### src/rtl/multi_nbit_seq.sv
`default_nettype none
// ============================================================================
// Module : multi_nbit_seq
// Iterative shift-add WIDTH x WIDTH multiplier, unsigned or signed per op.
// Option : define MULTI_EARLY_TERM_EN to end iteration once multiplier is zero
// Rev    : 1.0  initial release
// ============================================================================
module multi_nbit_seq #(
   parameter int WIDTH = 16
) (
   input  logic                 clk,
   input  logic                 rst,
   input  logic                 start,
   input  logic                 signed_mode,
   input  logic [WIDTH-1:0]     ain,
   input  logic [WIDTH-1:0]     bin,
   output logic [2*WIDTH-1:0]   yout,
   output logic                 done,
   output logic                 busy
);
   localparam int              CW     = $clog2(WIDTH);
   localparam logic [CW-1:0]   C_LAST = CW'(WIDTH - 1);

   typedef enum logic [1:0] {
      S_IDLE = 2'd0,
      S_CALC = 2'd1,
      S_DONE = 2'd2
   } state_t;

   state_t               r_state;
   logic [2*WIDTH-1:0]   r_mcand;
   logic [2*WIDTH-1:0]   r_acc;
   logic [WIDTH-1:0]     r_mplier;
   logic [CW-1:0]        r_cnt;
   logic                 r_neg;

   logic [WIDTH-1:0]     w_amag;
   logic [WIDTH-1:0]     w_bmag;
   logic                 w_neg;
   logic                 w_last;
   logic [2*WIDTH-1:0]   w_acc_next;
   logic [2*WIDTH-1:0]   w_result;

   // -2^(WIDTH-1) negates to itself, which is the correct unsigned magnitude
   assign w_amag     = (signed_mode && ain[WIDTH-1]) ? -ain : ain;
   assign w_bmag     = (signed_mode && bin[WIDTH-1]) ? -bin : bin;
   assign w_neg      = signed_mode & (ain[WIDTH-1] ^ bin[WIDTH-1]);
   assign w_acc_next = r_acc + (r_mplier[0] ? r_mcand : '0);
   assign w_result   = r_neg ? -w_acc_next : w_acc_next;

`ifdef MULTI_EARLY_TERM_EN
   assign w_last = (r_cnt == C_LAST) || ((r_mplier >> 1) == '0);
`else
   assign w_last = (r_cnt == C_LAST);
`endif

   always_ff @(posedge clk) begin
      if (rst) begin
         r_state  <= S_IDLE;
         r_mcand  <= '0;
         r_acc    <= '0;
         r_mplier <= '0;
         r_cnt    <= '0;
         r_neg    <= 1'b0;
         yout     <= '0;
         done     <= 1'b0;
         busy     <= 1'b0;
      end else begin
         case (r_state)
            S_IDLE: begin
               done <= 1'b0;
               if (start) begin
                  r_mcand  <= {{WIDTH{1'b0}}, w_amag};
                  r_mplier <= w_bmag;
                  r_acc    <= '0;
                  r_cnt    <= '0;
                  r_neg    <= w_neg;
                  busy     <= 1'b1;
                  r_state  <= S_CALC;
               end
            end
            S_CALC: begin
               r_acc    <= w_acc_next;
               r_mcand  <= r_mcand << 1;
               r_mplier <= r_mplier >> 1;
               r_cnt    <= r_cnt + 1'b1;
               if (w_last) begin
                  yout    <= w_result;
                  busy    <= 1'b0;
                  done    <= 1'b1;
                  r_state <= S_DONE;
               end
            end
            S_DONE: begin
               done    <= 1'b0;
               r_state <= S_IDLE;
            end
            default: begin
               done    <= 1'b0;
               busy    <= 1'b0;
               r_state <= S_IDLE;
            end
         endcase
      end
   end

endmodule
`default_nettype wire

### config.mk
export PLATFORM = asap7
export DESIGN_NAME = multi_nbit_seq
export DESIGN_NICKNAME = d
export VERILOG_FILES = /design/src/rtl/multi_nbit_seq.sv
export SDC_FILE = /design/constraint.sdc
export NUM_CORES = 1
export LEC_CHECK = 0
export BUFFER_PORTS_ARGS = -buffer_cell BUFx2_ASAP7_75t_R
export CORE_ASPECT_RATIO = 1.1
export CORE_UTILIZATION = 35
export CORNER = TC
export CTS_CLUSTER_SIZE = 10
export DETAILED_ROUTE_END_ITERATION = 10
export PLACE_DENSITY_LB_ADDON = 0.15
export SLEW_MARGIN = 20
export SYNTH_ARGS = -nofsm -noshare
export SYNTH_HDL_FRONTEND = slang
export SYNTH_SLANG_ARGS = --single-unit
### constraint.sdc
# times in ps, capacitances in fF
create_clock -name clk -period 1910 [get_ports clk]
set_clock_uncertainty 20 [all_clocks]
set_input_delay 191 -clock clk [delete_from_list [all_inputs] [get_ports clk]]
set_output_delay 191 -clock clk [all_outputs]
set_load 10 [all_outputs]
# --- Word-level counts from Yosys, hierarchy flattened ---
# Index checks and enable logic that the tools add are counted.
word_totals:
  register_bits: 121
  output_inout_bits: 34
op_classes:
  addsub: 5
  n_eq_ne: 5
  mux: 18
  n_bitwise: 4
  reduce_logical: 10
ops:
  columns: ["operator", "count"]
  rows:
  - ["two-way mux 32 bit", 4]
  - ["case mux 32 bit (2 select lines)", 2]
  - ["two-way mux 16 bit", 3]
  - ["adder 32 bit", 1]
  - ["negator 16 bit", 2]
  - ["negator 32 bit", 1]
  - ["case mux 16 bit (2 select lines)", 1]
  - ["case mux 4 bit (2 select lines)", 1]
  - ["AND reduction 2 bit", 4]
  - ["adder 4 x 1 -> 4 bit, second input constant", 1]
  - ["equality test 4 bit, second input constant", 1]
  - ["two-way mux 2 bit", 2]
  - ["two-way mux 4 bit", 1]
  - ["!= test 2 bit, second input constant", 2]
  - ["case mux 2 bit (2 select lines)", 1]
  - ["case mux 1 bit (3 select lines)", 1]
  - ["AND reduction 3 bit", 1]
  - ["equality test 2 x 1 -> 1 bit, second input constant", 1]
  - ["equality test 2 bit, second input constant", 1]
  - ["logical AND 1 bit", 2]
  - ["zero test 2 bit", 1]
  - ["two-way mux 1 bit", 2]
  - ["NOT 1 bit", 2]
  - ["nonzero test 2 bit", 1]
  - ["3 further kinds", 3]

# --- Depth between registers and ports, before layout ---
# Gate-level depths: netlist of the first run.
depth:
  word_depth: 4
  ltp_mapped: 19
  mapped_depth_nobuf: 13

# --- Worst setup path before layout of the first run ---
# Ideal clock, no wire load.
synth_timing:
  path_type: "reg2reg"
  startpoint: "register r_mplier[0]"
  endpoint: "register yout[29]"
  setup_ps: 20.3
  arrival_ps: 637.7
  setup_slack_ps: 1232.0
  stages_incl_launch_ff: 19
  n_path_buf: 6
  period_less_slack_ps: 678.0
  path_cell_list: "DFFHQNx1 -> BUFx6f -> BUFx12f -> BUFx3 -> BUFx4f -> BUFx2 -> OR2x2 -> BUFx2 -> FAx1 -> OA21x2 -> AOI211x1 -> XOR2x2 -> AND2x4 -> AND5x2 -> AND5x2 -> AND4x2 -> AND5x2 -> OA21x2 -> AO221x2"
synth_via:
  elab_chain_len: 4
synth_lines:
  columns: ["element", "line", "source"]
  rows:
  - ["start: declaration", "33", "logic [WIDTH-1:0] r_mplier;"]
  - ["start signal: assignment", "74", "r_mplier <= w_bmag;"]
  - ["start signal: assignment", "85", "r_mplier <= r_mplier >> 1;"]
  - ["two-way mux 32 bit (*)", "48", "assign w_acc_next = r_acc + (r_mplier[0] ? r_mcand : '0);"]
  - ["adder 32 bit (*)", "48", null]
  - ["negator 32 bit", "49", "assign w_result = r_neg ? -w_acc_next : w_acc_next;"]
  - ["two-way mux 32 bit (*)", "49", null]
  - ["end signal: assignment", "88", "yout <= w_result;"]
  - ["end: declaration", "17", "output logic [2*WIDTH-1:0] yout,"]
# Mark *: on every way between the ends. The rest lies on a longest branch, timed or not.
# A chain may end at the register's enable or synchronous reset.

# --- Final worst setup path of the first run ---
layout_timing:
  startpoint: "register r_mplier[0]"
  endpoint: "register yout[23]"
# Same word-level chain as after synthesis.

==> results.json, run 1 <==
{
  "syn_area_um2": 152,
  "areaGrowthSynthToFinish_pct": 7.10,
  "ys_warn_count": 1,
  "gp_congestion": 0.574,
  "postCtsSetupBuffers": 0,
  "crit_path_frequent_cell": "AND5x2",
  "dieHeight_um": 23.9,
  "core_area_um2": 429,
  "critical_path.top_delay_family": "compound AO/OA/AOI/OAI gates",
  "p_leak_uw": 0.154,
  "final_max_slew_viol_count": 0,
  "power.density_mw_per_mm2": 1580,
  "cts-hold-fix-buffers": 0,
  "max_stage_delay_ps": 134,
  "synth_top_area_cell": "DFFHQNx1",
  "cts_buffer_depth": 2,
  "required_ps": 1952,
  "wl_m2_um": 1410,
  "min_from": "r_mplier[1]",
  "synthTopCellsByCount": "121 x DFFHQNx1, 88 x BUFx2, 84 x XNOR2x2, 83 x INVx1, 76 x NOR2x1",
  "insertion_delay_ps": 84,
  "fin_setup_tns_ps": 0,
  "critical_path_class": "flip-flop to flip-flop",
  "status": "finished, final reports clean",
  "worst_setup_path_end_kind": "flip-flop",
  "syn_inst": 1179,
  "hold_ws_ps": 30.9,
  "die-area_um2": 523,
  "synth_top_area_share_pct": 23.1,
  "grt_pass1_vias": 9815,
  "drive_gt1_share_pct": 38.6,
  "die_w_um": 21.9,
  "grt_max_degree": 50,
  "drcViolationCount": 0,
  "synth_cell_types": 50,
  "grt_pass1_wl_um": 5370,
  "rr_worst_depth": 11,
  "route.m3.wl_um": 1850,
  "r2r_slack_ps": 1177,
  "antenna_left": 0,
  "crit_chain": "INVx1, AO32x1, AOI211x1, OAI22x1, XOR2x2, AND5x2, AND5x1, AND5x2, AO21x2, XNOR2x2, OAI21x1",
  "fillerInstances": 2088,
  "cts_root_buf": "BUFx8",
  "ir_worst_vdd_v": 0.000643,
  "insertedDiodeCount": 0,
  "regToRegEndpoint": "yout[23]",
  "row_count": 80,
  "synthArstFlopShare_pct": 0,
  "drt-total-wl_um": 3490,
  "synth.most_common_cell": "DFFHQNx1",
  "htree_levels": 4,
  "cts_resized": 0,
  "setup_viol": 0,
  "hold_end": "r_mplier[1]",
  "grt_usage_pct": 8.11,
  "crit_path_top_delay_cell": "DFFHQNx3",
  "worstMarginPinSlew_ps": 230,
  "clock-sinks": 121,
  "ys.flop_type": "DFFHQNx1",
  "rsz0062_at_grt": "false",
  "wl_m4_um": 167,
  "synth_seq_cells": 121,
  "firstDrtPassIters": 4,
  "ys_top_cells_by_area": "DFFHQNx1 23%, XNOR2x2 8.8%, OAI22x1 5.0%",
  "cp_max_fo": 49,
  "hold_class": "flip-flop to flip-flop",
  "wl_per_cell_um": 2.59,
  "r2r_start": "r_mplier[0]",
  "slew_headroom_pct": 28.0,
  "crit_buf_inv": 1,
  "initial_core_util_pct": 35.5,
  "nets": 1209,
  "cp-startpoint": "r_mplier[0]",
  "cts_tree": "done",
  "ios": 70,
  "syn_area_per_cell_um2": 0.129,
  "finalCritPeriodShare_pct": 38.4,
  "fmax_ghz": 1.36,
  "start_kind": "flip-flop",
  "ys_seq_area_share_pct": 23.1,
  "cts_buffers": 17,
  "drt_iter0_markers": 301,
  "via_count": 10747,
  "path_clk_slew_ps": 14,
  "final_period_minus_worst_setup_slack_ps": 733,
  "viasPerCell": 7.99,
  "whs_path_depth": 1,
  "place_hpwl_um": 2610,
  "cap_violations": 0,
  "hold_violations": 0,
  "syn_nets": 1216,
  "io_buffers": 69,
  "grt.overflow.total": 0,
  "worstPathArrival_ps": 775
}
==> logic make-up after synthesis <==
family | count (synthesis) | share of synthesized area, %
xor+xnor | 126 | 13.3
fa+ha+maj | 13 | 1.17
flops | 121 | 23.1
simple gates | 337 | 21.1
buf+inv | 184 | 7.53
compound gates | 398 | 33.8
==> layer usage <==
layer  GRT usage, %  share of wire, %
M4             2.07               4.8
M5             1.65               1.6
M3             17.7                53
M6                0                 0
M2             17.8                40
M7                0              0.14
==> worst max path at each step <==
stage	endpoint	slack (ps)	depth (start not counted)
2_1_floorplan	yout[29]	1232	18
3_3_place_gp	r_acc[9]	1160	5
3_5_place_dp	r_acc[27]	1157	5
4_1_cts	yout[23]	1181	11
5_1_grt	yout[23]	1153	11
6_report	yout[23]	1177	11
==> layout make-up <==
type | instances | area (um2) | area share, %
clock inverters | 3 | 0.321 | 0.196
clock buffers | 29 | 7.98 | 4.89
flip-flops and latches | 121 | 35.3 | 21.6
multi-input cells | 874 | 106 | 64.7
well taps | 160 | 4.67 | 2.86
repair buffers | 75 | 5.67 | 3.47
inverters | 83 | 3.63 | 2.22
==> report_power, final <==
group          leakage [uW]  internal [uW]  total [uW]  switching [uW]
clock network        0.0128           88.7         129            40.1
logic                 0.114           19.7        41.2            21.5
registers            0.0268           80.4        87.4            6.98
==> cells in the final DEF, fill, tap and decap left out, drive strengths merged, types with 41 or more instances in the layout <==
cell | synthesis | layout
INV | 83 | 86
NOR2 | 77 | 77
OAI22 | 52 | 52
XNOR2 | 85 | 85
NAND2 | 52 | 52
AND2 | 59 | 59
BUF | 101 | 104
OA21 | 43 | 43
DFFHQN | 121 | 121
AO21 | 76 | 76
XOR2 | 41 | 41
AND3 | 45 | 45
==> through the flow <==
step           setup WS (ps)  util (%)  cell area, um2  instances  total power [uW]
6_report                1177      38.0             163       1345               257
2_1_floorplan           1232         -             152       1179               127
3_3_place_gp            1160      36.0             155       1311               130
4_1_cts                 1181      38.0             163       1343               258
5_1_grt                 1153      38.0             163       1345               263
3_5_place_dp            1157      36.0             155       1311               130
==> worst register-to-register path, delay by kind of cell, from the launching register on <==
kind | cells | stage delay, ps
buffers and inverters | 1 | 135
AOI/OAI and AO/OA | 5 | 185
and+or+nand+nor | 3 | 153
xor gates and xnor gates | 2 | 86
DFF | 1 | 134
==> registers in the layout, summed over array words and instances (netlist names) <==
name	flops
r_acc	32
r_mcand	32
yout	32
r_mplier	16
r_cnt	4
r_state	2
busy	1
done	1
r_neg	1
No activity file was read; power rests on OpenSTA's default activity.
==> inputs of run 2 (changes only) <==
==> constraint.sdc (replaced) <==
# times in ps, capacitances in fF
create_clock -name clk -period 740 [get_ports clk]
set_clock_uncertainty 20 [all_clocks]
set_input_delay 74 -clock clk [delete_from_list [all_inputs] [get_ports clk]]
set_output_delay 74 -clock clk [all_outputs]
set_load 10 [all_outputs]
==> results.json, run 2 (synthesis results as in run 1) <==
{
  "wl_m2_um": 1470,
  "cp_max_fo": 82,
  "cts_buffer_depth": 2,
  "dp_cells": 1319,
  "nets": 1218,
  "critical_path.top_delay_family": "simple AND/OR/NAND/NOR gates",
  "cts_root_buf": "BUFx8",
  "clock-sinks": 121,
  "path_depth": 12,
  "finalCritPeriodShare_pct": 87.5,
  "p_clk_share_pct": 48.4,
  "insertion_delay_ps": 81,
  "drcViolationCount": 0,
  "max_stage_delay_ps": 71,
  "worstMarginPinSlew_ps": 235,
  "crit_chain": "BUFx6f, NOR2x1, XNOR2x2, AO32x1, AND4x1, AND2x2, AO22x1, AO221x1, AND5x1, AND5x2, OA21x2, AO221x2",
  "start_kind": "flip-flop",
  "firstDrtPassIters": 4,
  "final_common_cell": "DFFHQNx1",
  "top_regs": "r_acc (32), r_mcand (32), yout (32)",
  "grt_max_degree": 83,
  "ios": 70,
  "worst_setup_path_end_kind": "flip-flop",
  "rr_worst_depth": 12,
  "cts_tree": "done",
  "final_period_minus_worst_setup_slack_ps": 647,
  "fin_setup_tns_ps": 0,
  "required_ps": 784,
  "cp-startpoint": "r_mplier[0]",
  "topRoutingLayerUsed": "M5",
  "areaGrowthSynthToFinish_pct": 7.54,
  "io_buffers": 69,
  "final_max_slew_viol_count": 0,
  "seqPwrFrac_pct": 34.4,
  "drt_iter0_markers": 308,
  "grt_pass1_vias": 9729,
  "regToRegEndpoint": "yout[29]",
  "cap_violations": 0,
  "internal-power_uw": 465,
  "route.m3.wl_um": 1850,
  "grt_pass1_wl_um": 5370,
  "viasPerCell": 8.00,
  "r2r_slack_ps": 93,
  "die_w_um": 21.9,
  "gp_congestion": 0.565,
  "fillerInstances": 2088,
  "rsz0062_at_grt": "false",
  "setup_viol": 0,
  "p_leak_uw": 0.155,
  "core_area_um2": 429,
  "htree_levels": 4,
  "hold_violations": 0,
  "pwr-share-comb_pct": 17.2,
  "whs_path_depth": 3,
  "path_clk_slew_ps": 13,
  "drt-total-wl_um": 3540,
  "die-area_um2": 523,
  "postCtsSetupBuffers": 0,
  "via_count": 10836,
  "worstPathArrival_ps": 691,
  "switchingPower_uw": 181,
  "hold_class": "input port to flip-flop",
  "place_hpwl_um": 2700,
  "power.density_mw_per_mm2": 3940,
  "crit_buf_inv": 1,
  "cts_buffers": 17,
  "cp-endpoint": "yout[29]",
  "critical_path_class": "flip-flop to flip-flop",
  "wl_per_cell_um": 2.61,
  "slew_headroom_pct": 26.4,
  "cts_resized": 0,
  "fmax_ghz": 1.55,
  "status": "finished, final reports clean",
  "antenna_left": 0,
  "grt.overflow.total": 0,
  "row_count": 80,
  "insertedDiodeCount": 0,
  "stdcell_count": 1354,
  "dieHeight_um": 23.9,
  "wl_m4_um": 154,
  "grt_usage_pct": 8.16,
  "p_sw_share_pct": 28.0,
  "drive_gt1_share_pct": 39.1,
  "initial_core_util_pct": 35.5,
  "ir_worst_vdd_v": 0.00166,
  "r2r_start": "r_mplier[0]",
  "hold_ws_ps": 11.7,
  "crit_path_top_delay_cell": "DFFHQNx3",
  "layout_common_cells": "120 x DFFHQNx1, 84 x XNOR2x2, 83 x INVx1"
}
-- run 2: repair_timing --
action	in CTS	in global routing
hold endpoints to repair	1	0
hold buffers	1	0
endpoints found under the setup margin	0	0
-- run 2: layout make-up --
class / instances / area (um2) / share of cell area (%)
repair buffers: 84 / 6.68 / 4.07
inverters: 83 / 3.63 / 2.21
well taps: 160 / 4.67 / 2.85
clock buffers: 23 / 6.91 / 4.22
flip-flops and latches: 121 / 35.3 / 21.5
multi-input cells: 874 / 106 / 64.5
clock inverters: 9 / 1.05 / 0.640
-- run 2: metrics by stage --
stage	area (um2)	util (%)	power [uW]	setup slack (ps)
floorplan	152	-	328	62.0
global placement	156	36.3	338	129
detailed placement	156	36.3	338	119
CTS	164	38.1	649	119
global route	164	38.2	661	86.2
finish	164	38.2	645	92.9
-- run 2: how the worst min path moves through the flow --
| stage | slack (ps) | startpoint | to |
|---|---|---|---|
| after floorplan | 29 | r_mplier[1] | r_mplier[1] |
| after global placement | 31 | r_mplier[1] | r_mplier[1] |
| after detailed placement | 31 | r_mplier[1] | r_mplier[1] |
| after CTS | 4 | bin[14] | r_mplier[15] |
| after global routing | 7 | bin[14] | r_mplier[15] |
| final | 12 | bin[14] | r_mplier[15] |
-- run 2: power by group through the flow --
stage               clock network (uW)  registers, uW  logic (uW)
floorplan                            0            217         110
global placement                     0            228         110
CTS                                315            223         111
finish                             312            222         111
global route                       322            223         116
detailed placement                   0            228         110
-- run 2: metal layers --
metal	vias to the layer above	GRT usage [%]
M1	4228	-
M2	6160	18.5
M3	382	17.5
M4	66	1.58
M5	0	1.75
M6	0	0
M7	-	0
-- run 2: worst min-delay path, cell delays in order --
cell	delay, ps
BUFx2	16
OAI21x1	8
AO32x1	24
==> inputs of run 3 (changes only) <==
--- a/config.mk
+++ b/config.mk
@@ -6,6 +6,8 @@
 export NUM_CORES = 1
 export LEC_CHECK = 0
 export BUFFER_PORTS_ARGS = -buffer_cell BUFx2_ASAP7_75t_R
+export CELL_PAD_IN_SITES_DETAIL_PLACEMENT = 1
+export CELL_PAD_IN_SITES_GLOBAL_PLACEMENT = 1
 export CORE_ASPECT_RATIO = 1.1
 export CORE_UTILIZATION = 35
 export CORNER = TC
==> results.json, run 3 (synthesis results as in run 1) <==
{
  "cap_violations": 0,
  "cts_root_buf": "BUFx8",
  "power.density_mw_per_mm2": 3980,
  "grt.overflow.total": 0,
  "seqPwrFrac_pct": 34.2,
  "ios": 70,
  "grt_usage_pct": 8.60,
  "pwr-share-comb_pct": 16.8,
  "fin_setup_tns_ps": 0,
  "postCtsSetupBuffers": 0,
  "nets": 1214,
  "stdcell_count": 1350,
  "worstMarginPinSlew_ps": 216,
  "initial_core_util_pct": 35.5,
  "top_regs": "r_acc (32), r_mcand (32), yout (32)",
  "crit_path_frequent_cell": "AO21x1",
  "insertion_delay_ps": 84,
  "final_period_minus_worst_setup_slack_ps": 655,
  "grt_pass1_vias": 10233,
  "layout_common_cells": "120 x DFFHQNx1, 84 x XNOR2x2, 83 x INVx1",
  "crit_chain": "BUFx10, NOR2x1, XNOR2x2, AO32x1, AO21x1, AO21x1, AOI211x1, AO221x1, AND5x1, AND5x2, OA21x2, AO221x2",
  "cts_buffer_depth": 2,
  "required_ps": 784,
  "cts_tree": "done",
  "dieHeight_um": 23.9,
  "grt_max_degree": 78,
  "cp_max_fo": 77,
  "crit_path_top_delay_cell": "DFFHQNx3",
  "critical_path_class": "flip-flop to flip-flop",
  "io_buffers": 69,
  "final_max_slew_viol_count": 0,
  "setup_viol": 0,
  "p_clk_share_pct": 48.9,
  "p_leak_uw": 0.154,
  "ir_worst_vdd_v": 0.00159,
  "areaGrowthSynthToFinish_pct": 7.52,
  "drt_iter0_markers": 243,
  "hold_violations": 0,
  "die-area_um2": 523,
  "cts_buffers": 17,
  "die_w_um": 21.9,
  "p_sw_share_pct": 27.4,
  "multi_input_area_um2": 106,
  "status": "finished, final reports clean",
  "max_stage_delay_ps": 89,
  "viasPerCell": 7.90,
  "seqCellArea_um2": 35.3,
  "fmax_ghz": 1.53,
  "switchingPower_uw": 179,
  "firstDrtPassIters": 4,
  "path_clk_slew_ps": 14,
  "drcViolationCount": 0,
  "drt-total-wl_um": 3670,
  "clock-sinks": 121,
  "worst_setup_path_end_kind": "flip-flop",
  "final_common_cell": "DFFHQNx1",
  "via_count": 10660,
  "internal-power_uw": 473,
  "insertedDiodeCount": 0,
  "slew_headroom_pct": 32.5,
  "start_kind": "flip-flop",
  "r2r_slack_ps": 85,
  "worstPathArrival_ps": 699,
  "rsz0062_at_grt": "false",
  "htree_levels": 4,
  "antenna_left": 0,
  "dp_cells": 1317,
  "core_area_um2": 429,
  "hold_class": "input port to flip-flop",
  "row_count": 80,
  "wl_per_cell_um": 2.72,
  "finalCritPeriodShare_pct": 88.5,
  "gp_congestion": 0.566,
  "place_hpwl_um": 2830,
  "fillerInstances": 2480,
  "drive_gt1_share_pct": 38.9,
  "grt_pass1_wl_um": 5640
}
-- run 3: area by class of cell --
cell class	count	share of cell area, %
multi-input cells	874	64.5
flip-flops and latches	121	21.5
clock buffers	24	4.40
repair buffers	80	3.79
well taps	160	2.85
inverters	83	2.22
clock inverters	8	0.721
-- run 3: power by group through the flow --
stage	registers [uW]	logic [uW]	clock network (uW)
global route	224	115	331
global placement	228	110	0
detailed placement	228	111	0
floorplan	217	110	0
CTS	223	111	323
finish	223	110	319
-- run 3: worst paths after layout --
| kind | from | cells past startpoint | to |
|---|---|---|---|
| worst max-delay path | r_mplier[0] | 12 | yout[29] |
| worst max register to register | r_mplier[0] | 12 | yout[29] |
| worst min-delay path | bin[14] | 3 | r_mplier[15] |
| worst min register to register | r_mplier[2] | 1 | r_mplier[2] |
-- run 3: per-stage QoR --
stage | area, um2 | util [%] | setup slack (ps) | total power, uW | hold WS [ps]
final | 164 | 38.2 | 84.9 | 652 | 9.74
after global placement | 155 | 36.2 | 126 | 338 | 30.8
after CTS | 164 | 38.2 | 116 | 657 | 5.15
after floorplan | 152 | - | 62.0 | 328 | 29.3
after detailed placement | 155 | 36.2 | 120 | 339 | 31.6
after global routing | 164 | 38.2 | 83.2 | 670 | 7.18
-- run 3: per-layer routing --
metal  routed length, um  track usage, %
M6                     0               0
M5                    68            2.11
M7                     0               0
M3                  1970            19.3
M2                  1490            18.3
M4                   138            1.75
-- run 3: critical path, delay by kind of cell, from the launching register on --
family	cells	cell delay [ps]
compound gates	7	224
xor+xnor	1	50
buf+inv	1	46
flops	1	89
simple gates	3	141
-- run 3: repair_timing --
item | 4_1_cts | 5_1_grt
hold buffers | 1 | 0
gates resized for setup | 0 | 0
hold endpoints to repair | 1 | 0
endpoints found under the setup margin | 0 | 0
